===== src/rtl/imem_boot_ctrl.sv =====
// Instruction-memory boot controller: streams a program into IMEM while the core is held in
// reset, drains for DRAIN_CYC cycles, then releases the core. Bad lengths and stalls park in ERR.
module imem_boot_ctrl #(
  parameter int unsigned DEPTH     = 1024,
  parameter int unsigned TIMEOUT   = 255,
  parameter int unsigned DRAIN_CYC = 4
) (
  input  logic        clk,
  input  logic        rst,
  input  logic        load_req,
  input  logic [10:0] prog_len,
  input  logic        s_valid,
  input  logic [31:0] s_data,
  output logic        s_ready,
  output logic        start,
  output logic        enable_inst_in,
  output logic [31:0] ADDRESS,
  output logic [31:0] INSTRUCTION,
  output logic        core_rst_n,
  output logic        busy,
  output logic        done,
  output logic        err
);

  localparam int unsigned CNT_W = (DEPTH > 1) ? $clog2(DEPTH) : 1;
  localparam int unsigned TMO_W = $clog2(TIMEOUT + 2);
  localparam int unsigned DRN_W = $clog2(DRAIN_CYC + 2);

  typedef enum logic [2:0] {
    S_IDLE,
    S_LOAD,
    S_DRAIN,
    S_RUN,
    S_ERR
  } state_e;

  state_e           state_q, state_d;
  logic [CNT_W-1:0] cnt_q, cnt_d;
  logic [CNT_W-1:0] last_q, last_d;
  logic [TMO_W-1:0] tmo_q, tmo_d;
  logic [DRN_W-1:0] drn_q, drn_d;
  logic             start_q, start_d;
  logic [31:0]      addr_q, addr_d;
  logic [31:0]      instr_q, instr_d;
  logic             beat;
  logic             len_ok;

  always_comb begin
    // NOTE: every always_comb target gets a default first so no path can infer a latch.
    state_d = state_q;
    cnt_d   = cnt_q;
    last_d  = last_q;
    tmo_d   = tmo_q;
    drn_d   = drn_q;
    start_d = 1'b0;
    addr_d  = addr_q;
    instr_d = instr_q;
    beat    = (state_q == S_LOAD) && s_valid;
    len_ok  = (prog_len != 11'd0) && ({21'd0, prog_len} <= DEPTH);

    unique case (state_q)
      S_IDLE, S_RUN, S_ERR: begin
        if (load_req) begin
          if (len_ok) begin
            state_d = S_LOAD;
            // The last word index is kept instead of the length; it always fits the counter.
            last_d  = CNT_W'(prog_len - 11'd1);
            cnt_d   = '0;
            tmo_d   = '0;
          end else begin
            state_d = S_ERR;
          end
        end
      end
      S_LOAD: begin
        if (beat) begin
          start_d = 1'b1;
          addr_d  = 32'({cnt_q, 2'b00});
          instr_d = s_data;
          tmo_d   = '0;
          if (cnt_q == last_q) begin
            state_d = S_DRAIN;
            drn_d   = '0;
          end else begin
            cnt_d = cnt_q + 1'b1;
          end
        end else begin
          tmo_d = tmo_q + 1'b1;
          if (tmo_q == TMO_W'(TIMEOUT - 1)) state_d = S_ERR;
        end
      end
      S_DRAIN: begin
        if (drn_q == DRN_W'(DRAIN_CYC - 1)) state_d = S_RUN;
        else                                drn_d   = drn_q + 1'b1;
      end
      default: state_d = S_IDLE;
    endcase
  end

  // NOTE: sequential state uses non-blocking assignments so all flops update together.
  always_ff @(posedge clk or posedge rst) begin
    if (rst) begin
      state_q <= S_IDLE;
      cnt_q   <= '0;
      last_q  <= '0;
      tmo_q   <= '0;
      drn_q   <= '0;
      start_q <= 1'b0;
      addr_q  <= '0;
      instr_q <= '0;
    end else begin
      state_q <= state_d;
      cnt_q   <= cnt_d;
      last_q  <= last_d;
      tmo_q   <= tmo_d;
      drn_q   <= drn_d;
      start_q <= start_d;
      addr_q  <= addr_d;
      instr_q <= instr_d;
    end
  end

  assign s_ready        = (state_q == S_LOAD);
  assign busy           = (state_q == S_LOAD) || (state_q == S_DRAIN);
  assign done           = (state_q == S_RUN);
  assign err            = (state_q == S_ERR);
  assign core_rst_n     = (state_q == S_RUN);
  assign enable_inst_in = (state_q != S_RUN);
  assign start          = start_q;
  assign ADDRESS        = addr_q;
  assign INSTRUCTION    = instr_q;

endmodule


===== config.mk =====
export PLATFORM = asap7
export DESIGN_NAME = imem_boot_ctrl
export DESIGN_NICKNAME = d
export VERILOG_FILES = /design/src/rtl/imem_boot_ctrl.sv
export SDC_FILE = /design/constraint.sdc
export NUM_CORES = 1
export LEC_CHECK = 0
export BUFFER_PORTS_ARGS = -buffer_cell BUFx2_ASAP7_75t_R
export CORE_UTILIZATION = 55
export CORNER = TC
export CTS_BUF_LIST = BUFx8_ASAP7_75t_R BUFx16f_ASAP7_75t_R
export CTS_CLUSTER_DIAMETER = 20
export DETAILED_ROUTE_END_ITERATION = 8
export PLACE_DENSITY = 0.82
export SLEW_MARGIN = 40
export SYNTH_ARGS = -nofsm -noshare
export SYNTH_HDL_FRONTEND = slang
export SYNTH_SLANG_ARGS = --single-unit

===== constraint.sdc =====
# times in ps, capacitances in fF
create_clock -name clk -period 450 [get_ports clk]
set_input_delay 45 -clock clk [delete_from_list [all_inputs] [get_ports clk]]
set_output_delay 45 -clock clk [all_outputs]
set_load 2 [all_outputs]

==> Flow_metrics.wiki, run 1 <==
{| class="wikitable"
! Metric !! Value
|-
| Result of the run || complete, no violations
|-
| Max-cap check violation count || 0
|-
| Via count of the first global-routing pass || approximately 4,100
|-
| Vias post-DR || between 4,000 and 5,000
|-
| Number of antenna diodes || 0
|-
| Final HPWL from detailed placement || 859 um
|-
| Total congestion overflow after global routing || 0
|-
| First-pass iteration count of the detailed router || 3
|-
| Min Hold Slack || approximately 14 ps
|-
| Worst-Margin Slew || 149 ps
|-
| Pleak || around 48 nW
|-
| Most common cell after layout, fill and taps aside || BUFx2_ASAP7_75t_R
|-
| Endpoint type of the worst setup path || output port
|-
| Worst path cell trace || INVx1 > OR3x1 > INVx2 > BUFx3 > BUFx2
|-
| Largest clock skew in the final design || just over 3 ps
|-
| Setup CP Type || reg2out
|-
| Instance count on the critical path || 5
|-
| Bufs on Longest Clock Path || 2
|-
| Drt via density || between 6 and 7
|-
| Number of buffers added for setup after CTS || 0
|-
| Count of port buffers added during placement || 95
|-
| Number of instances in the synthesized netlist || ~430
|-
| Worst endpoint data arrival time || approximately 340 ps
|-
| Kind of launch point of the worst setup path || flop
|-
| Final std cell area, no fill || roughly 74 um2
|-
| Hold-critical path depth || 2
|-
| Antenna Nets Post-Route || 0
|-
| Die area || approximately 160 um2
|-
| I/O pin count || ~120
|-
| Number of rows created at floorplan || 38
|-
| Power consumption || ~1.1 mW
|-
| Slowest cell delay on critical path || around 80 ps
|-
| Area growth from synthesis to layout || 20.1%
|-
| Sequential element share of the synthesized area || 0.479
|-
| Unrepaired setup endpoints after global routing || no
|-
| Post-place instance area || about 72 um2
|-
| Share of layout cells above drive strength 1 || 0.341
|-
| Clock transition at path regs || ~16 ps
|-
| Part of the cycle the worst path needs || 0.850
|-
| Routed WL || about 1200 um
|-
| Req. time, crit path || approximately 410 ps
|-
| Hold Buf Count CTS || 0
|-
| Net count, final || between 600 and 700
|-
| Peak ir drop on the vdd network || approximately 5.8 mV
|-
| Chip Height || 12.6 um
|-
| Synth warn || 1
|-
| Final setup violation count || 0
|-
| Area of the core || between 100 and 150 um2
|-
| Final number of hold-violating endpoints || 0
|-
| CTS resizes || 0
|-
| Min-Delay Path Class || in2reg
|-
| Mean area per synthesized cell || 0.142 um2
|-
| Post-synthesis instance area || between 60 and 70 um2
|-
| Htree depth || 3
|-
| Global Route M4 Usage || 0.0316
|-
| Max transition margin || 0.535
|-
| Period minus WS final || ~380 ps
|-
| Most frequent cells in the layout || BUFx2_ASAP7_75t_R, DFFASRHQNx1_ASAP7_75t_R, TIEHIx1_ASAP7_75t_R, OA21x2_ASAP7_75t_R, INVx1_ASAP7_75t_R
|-
| Layer with the highest usage after global routing || M2
|-
| Maximum number of pins on one net before global-route repair || 79
|-
| Routed length per placed instance || 1.71 um
|-
| Max FO, Critical Path || 50
|-
| Initial Util || 0.571
|-
| Overall track demand over capacity in global routing || 0.0887
|-
| Number of clock sinks || 78
|-
| Clock tree from TritonCTS || built
|-
| Source-to-sink clock delay at the later pin of the worst-skew pair || 53 ps
|-
| Number of buffers and inverters on the critical path || 4
|-
| Layout fillers || 562
|-
| Power per Cell Area || approximately 14,000 mW/mm2
|-
| Chip width || about 13 um
|-
| Global-route M2 utilization || 0.205
|-
| First-pass GRT wire length || 1900 um
|-
| DRC violations left || 0
|-
| Cell with the biggest individual delay on the critical path || DFFASRHQNx1_ASAP7_75t_R
|-
| F_max || approximately 2.6 GHz
|-
| Library cell used as clock root buffer || BUFx8_ASAP7_75t_R
|-
| M3 routing resource usage after global routing || 0.168
|-
| Sum of negative setup slack || 0 ps
|-
| Total CTS buffers || 9
|-
| Iteration-0 DRC Markers || between 100 and 150
|-
| Family with the most delay on the worst path || buffers and inverters
|-
| Library cells used by synthesis || 33
|-
| Routability congestion estimate || ~0.54
|-
| Count of state elements after synthesis || 78
|-
| Final number of max-transition violations || 0
|-
| R2R cell count || 8
|}
==> worst reg2reg max path: cells and delay by family (launching register included) <==
kind	cells	stage delay (ps)
buffers and inverters	3	99
flip-flops	1	79
AND/OR/NAND/NOR	3	140
AO/OA/AOI/OAI	2	40
==> kinds of logic (layout without fill, tap and decap cells) <==
kind of cell,count (synthesis),after routing,synth area share
AO/OA/AOI/OAI,154,154,0.264
XOR/XNOR,14,14,0.0364
buffers and inverters,109,176,0.102
flip-flops,78,78,0.479
other,2,100,0.00142
AND/OR/NAND/NOR,77,77,0.117
==> area by class of cell <==
cell class	instances	area, um2	area share
Clock buffer	10	1.75	0.0236
Clock inverter	5	0.321	0.00433
Inverter	61	2.71	0.0366
Multi-Input combinational cell	245	25.8	0.348
Sequential cell	78	29.6	0.399
Tap cell	76	2.22	0.0299
Tie cell	100	4.37	0.0590
Timing Repair Buffer	100	7.42	0.100
==> registers in the layout (all words and copies together), names as in the netlist <==
name         flops
start            1
state_q          3
drn_q            3
cnt_q           10
INSTRUCTION     32
ADDRESS         10
tmo_q            9
last_q          10
==> path summary, 6_finish.rpt <==
check,slack [ps],end,startpoint
worst min-delay path,14,INSTRUCTION[21],s_data[21]
worst max-delay path,68,s_ready,state_q[2]
min in group asynchronous,23,INSTRUCTION[30],rst
worst max register to register,76,state_q[2],state_q[2]
worst min register to register,61,last_q[0],last_q[0]
max in group asynchronous,382,last_q[1],rst
==> per-layer routing <==
| layer | vias to the layer above | wire length, um |
|---|---|---|
| M7 | - | 0 |
| M6 | 0 | 0 |
| M5 | 0 | 50 |
| M4 | 66 | 130 |
| M3 | 301 | 543 |
| M2 | 2372 | 428 |
| M1 | 1645 | - |
==> power by group <==
group          total [mW]  internal, mW  switching, mW
registers           0.403         0.333         0.0700
logic               0.512         0.261          0.251
clock network       0.148        0.0788         0.0693
total                1.06         0.672          0.391
==> cells in the mapped netlist, drive strengths merged <==
library cell | count | area (um2)
OR2 | 5 | 0.437
AO22 | 6 | 0.816
TIELO | 1 | 0.0437
AOI21 | 17 | 1.98
AO222 | 1 | 0.175
BUF | 48 | 3.60
AO221 | 4 | 0.583
OA21 | 61 | 6.23
OR5 | 2 | 0.233
NAND3 | 2 | 0.452
TIEHI | 1 | 0.0437
XOR2 | 9 | 1.44
OR4 | 7 | 0.714
AND4 | 1 | 0.102
AOI221 | 1 | 0.204
NOR2 | 6 | 0.525
AND2 | 3 | 0.262
DFFASRHQN | 78 | 29.6
OAI22 | 1 | 0.146
AND5 | 1 | 0.117
OR3 | 17 | 1.49
XNOR2 | 5 | 0.802
AO21 | 43 | 3.76
AND3 | 10 | 0.875
NAND2 | 23 | 2.01
AOI22 | 3 | 0.437
OAI21 | 17 | 1.98
INV | 61 | 2.70
==> per-stage QoR <==
stage               utilization  instances  setup WS (ps)
floorplan                     -        532            124
global placement          0.667        660           78.8
detailed placement        0.667        660           67.9
CTS                       0.686        675           72.8
global route              0.686        675           59.0
finish                    0.686        675           67.6
No activity file was read; power rests on OpenSTA's default activity.
==> run 2, diff against run 1 <==
clock period = 385 ps   (was 450 ps; I/O delays follow)
==> Flow_metrics.wiki, run 2 (same netlist as run 1, synthesis figures left out) <==
{| class="wikitable"
! Metric !! Value
|-
| Routed length per placed instance || 1.71 um (+0.24%)
|-
| Setup CP Type || reg2out
|-
| Final HPWL from detailed placement || 873 um (+1.6%)
|-
| Routed WL || 1170 um (+1.1%)
|-
| Number of antenna diodes || 0 (unchanged)
|-
| Max-cap check violation count || 0 (unchanged)
|-
| Period minus WS final || approximately 370 ps
|-
| Pleak || 49.4 nW (+2.6%)
|-
| Net count, final || 648 (+0.93%)
|-
| I/O pin count || 118 (unchanged)
|-
| Library cell used as clock root buffer || BUFx8_ASAP7_75t_R
|-
| Final number of hold-violating endpoints || 0 (unchanged)
|-
| Die area || 159 um2 (unchanged)
|-
| Drt via density || 6.47 (-0.45%)
|-
| Number of clock sinks || 78 (unchanged)
|-
| Post-place instance area || 72.4 um2 (+0.45%)
|-
| Final number of max-transition violations || 0 (unchanged)
|-
| Largest clock skew in the final design || 3.42 ps (+0.343 ps)
|-
| Number of rows created at floorplan || 38 (unchanged)
|-
| Antenna Nets Post-Route || 0 (unchanged)
|-
| Power per Cell Area || 16,600 mW/mm2 (+16%)
|-
| R2R Setup Slk || 32 ps (-44 ps)
|-
| Overall track demand over capacity in global routing || 0.0891 (+0.000455)
|-
| Most common cell after layout, fill and taps aside || BUFx2_ASAP7_75t_R
|-
| Clock tree from TritonCTS || built
|-
| Unrepaired setup endpoints after global routing || no
|-
| First-pass GRT wire length || 1900 um (about the same)
|-
| Flip-flop count of the largest register, all copies and words added || 32 (unchanged)
|-
| Number of buffers added for setup after CTS || 0 (unchanged)
|-
| Wire length on M4 || 112 um (-14%)
|-
| Area growth from synthesis to layout || 21.4%
|-
| F_max || about 2.7 GHz
|-
| Initial Util || 0.571 (unchanged)
|-
| Min-Delay Path Class || in2reg
|-
| Max transition margin || 0.596 (+0.0602)
|-
| Routability congestion estimate || 0.539 (about the same)
|-
| Via count of the first global-routing pass || 4,030 (-1.2%)
|-
| Sum of routed wire segments on M2 || 467 um (+9.1%)
|-
| Final core utilization || 0.693 (+0.00715)
|-
| Setup Slack @ Placement || 31.3 ps (-36.7 ps)
|-
| Req. time, crit path || 347 ps (-59 ps)
|-
| Worst-Margin Slew || 129 ps (-19.3 ps)
|-
| Chip width || 12.6 um (unchanged)
|-
| Global Route M4 Usage || 0.0242 (-0.00740)
|-
| Slowest cell delay on critical path || 78 ps (about the same)
|-
| Cell with the biggest individual delay on the critical path || DFFASRHQNx1_ASAP7_75t_R
|-
| Total congestion overflow after global routing || 0 (unchanged)
|-
| Power consumption || 1.25 mW (+17%)
|-
| Clock transition at path regs || 17 ps (about the same)
|-
| DRC violations left || 0 (unchanged)
|-
| Sum of negative setup slack || 0 ps (unchanged)
|-
| Placed cell count || 663 (+0.45%)
|-
| Most frequent cells in the layout || BUFx2_ASAP7_75t_R, DFFASRHQNx1_ASAP7_75t_R, TIEHIx1_ASAP7_75t_R, OA21x2_ASAP7_75t_R, INVx1_ASAP7_75t_R
|-
| Share of layout cells above drive strength 1 || 0.349 (+0.00819)
|-
| Min Hold Slack || 7.39 ps (-6.54 ps)
|-
| First-pass iteration count of the detailed router || 2 (-1)
|-
| Layer with the highest usage after global routing || M2
|-
| Worst endpoint data arrival time || 335 ps (-3 ps)
|-
| Kind of launch point of the worst setup path || flop
|-
| Final std cell area, no fill || 74.9 um2 (+1.0%)
|-
| Area of the core || 108 um2 (unchanged)
|-
| Endpoint type of the worst setup path || output port
|-
| Number of non-filler instances in the completed layout || 681 (+0.89%)
|-
| Max FO, Critical Path || 49 (-2.0%)
|-
| Chip Height || 12.6 um (unchanged)
|-
| Min setup slack post-route || 11.7 ps (-56.0 ps)
|-
| Htree depth || 3 (unchanged)
|-
| Total CTS buffers || 9 (unchanged)
|-
| M3 routing resource usage after global routing || 0.159 (-0.00944)
|-
| Source-to-sink clock delay at the later pin of the worst-skew pair || 53 ps (about the same)
|-
| Count of port buffers added during placement || 95 (unchanged)
|-
| Maximum number of pins on one net before global-route repair || 50 (-37%)
|-
| Result of the run || complete, no violations
|-
| Global-route M2 utilization || 0.222 (+0.0172)
|-
| Worst path cell trace || INVx1 > OR3x1 > INVx2 > BUFx3 > BUFx2
|-
| Part of the cycle the worst path needs || 0.970
|-
| Amount of wire on M3 after detailed routing || 531 um (-2.2%)
|-
| Iteration-0 DRC Markers || 120 (-4.0%)
|-
| Bufs on Longest Clock Path || 2 (unchanged)
|-
| Peak ir drop on the vdd network || 6.73 mV (+16%)
|-
| Final setup violation count || 0 (unchanged)
|-
| Vias post-DR || 4,403 (+0.43%)
|}
-- run 2: changes by cell type in the layout (fill, tap and decap cells not counted), sizes merged --
cell / before / now
BUF: 110 / 115
INV: 66 / 67
-- run 2: area by class of cell --
type	instances	area, um2
fill	585	33.1
sequential	78	29.6
multi-input combinational	245	25.8
timing repair buffer	106	8.22
tie	100	4.37
inverter	61	2.71
tap	76	2.22
clock buffer	9	1.57
clock inverter	6	0.467
-- run 2: metal layers --
metal	share of wire	vias to the layer above
M5	0.046	0
M2	0.40	2411
M1	-	1657
M4	0.096	64
M7	0	-
M3	0.46	271
M6	0	0
-- run 2: report_power, final --
part	total, mW	switching (mW)	internal, mW
combinational	0.606	0.297	0.310
sequential	0.468	0.0794	0.389
clock	0.173	0.0866	0.0860
total	1.25	0.463	0.784
-- run 2: timing repair --
action                                 CTS  global route
endpoints found under the hold margin    0            11
resized for setup                        0             0
hold buffers                             0             1
-- run 2: worst paths after layout --
check                                start              end  cells after the start
worst max-delay path            state_q[2]          s_ready                      5
min in group asynchronous              rst   INSTRUCTION[5]                      3
worst min-delay path            s_data[16]  INSTRUCTION[16]                      2
worst max register to register  state_q[2]         cnt_q[2]                      9
worst min register to register   last_q[0]        last_q[0]                      1
max in group asynchronous              rst       state_q[0]                      5
-- run 2: worst max-delay path, delay by kind of cell (launching register included) --
kind                   cells  cell delay [ps]
buffers and inverters      4              143
DFF                        1               78
and+or+nand+nor            1               48
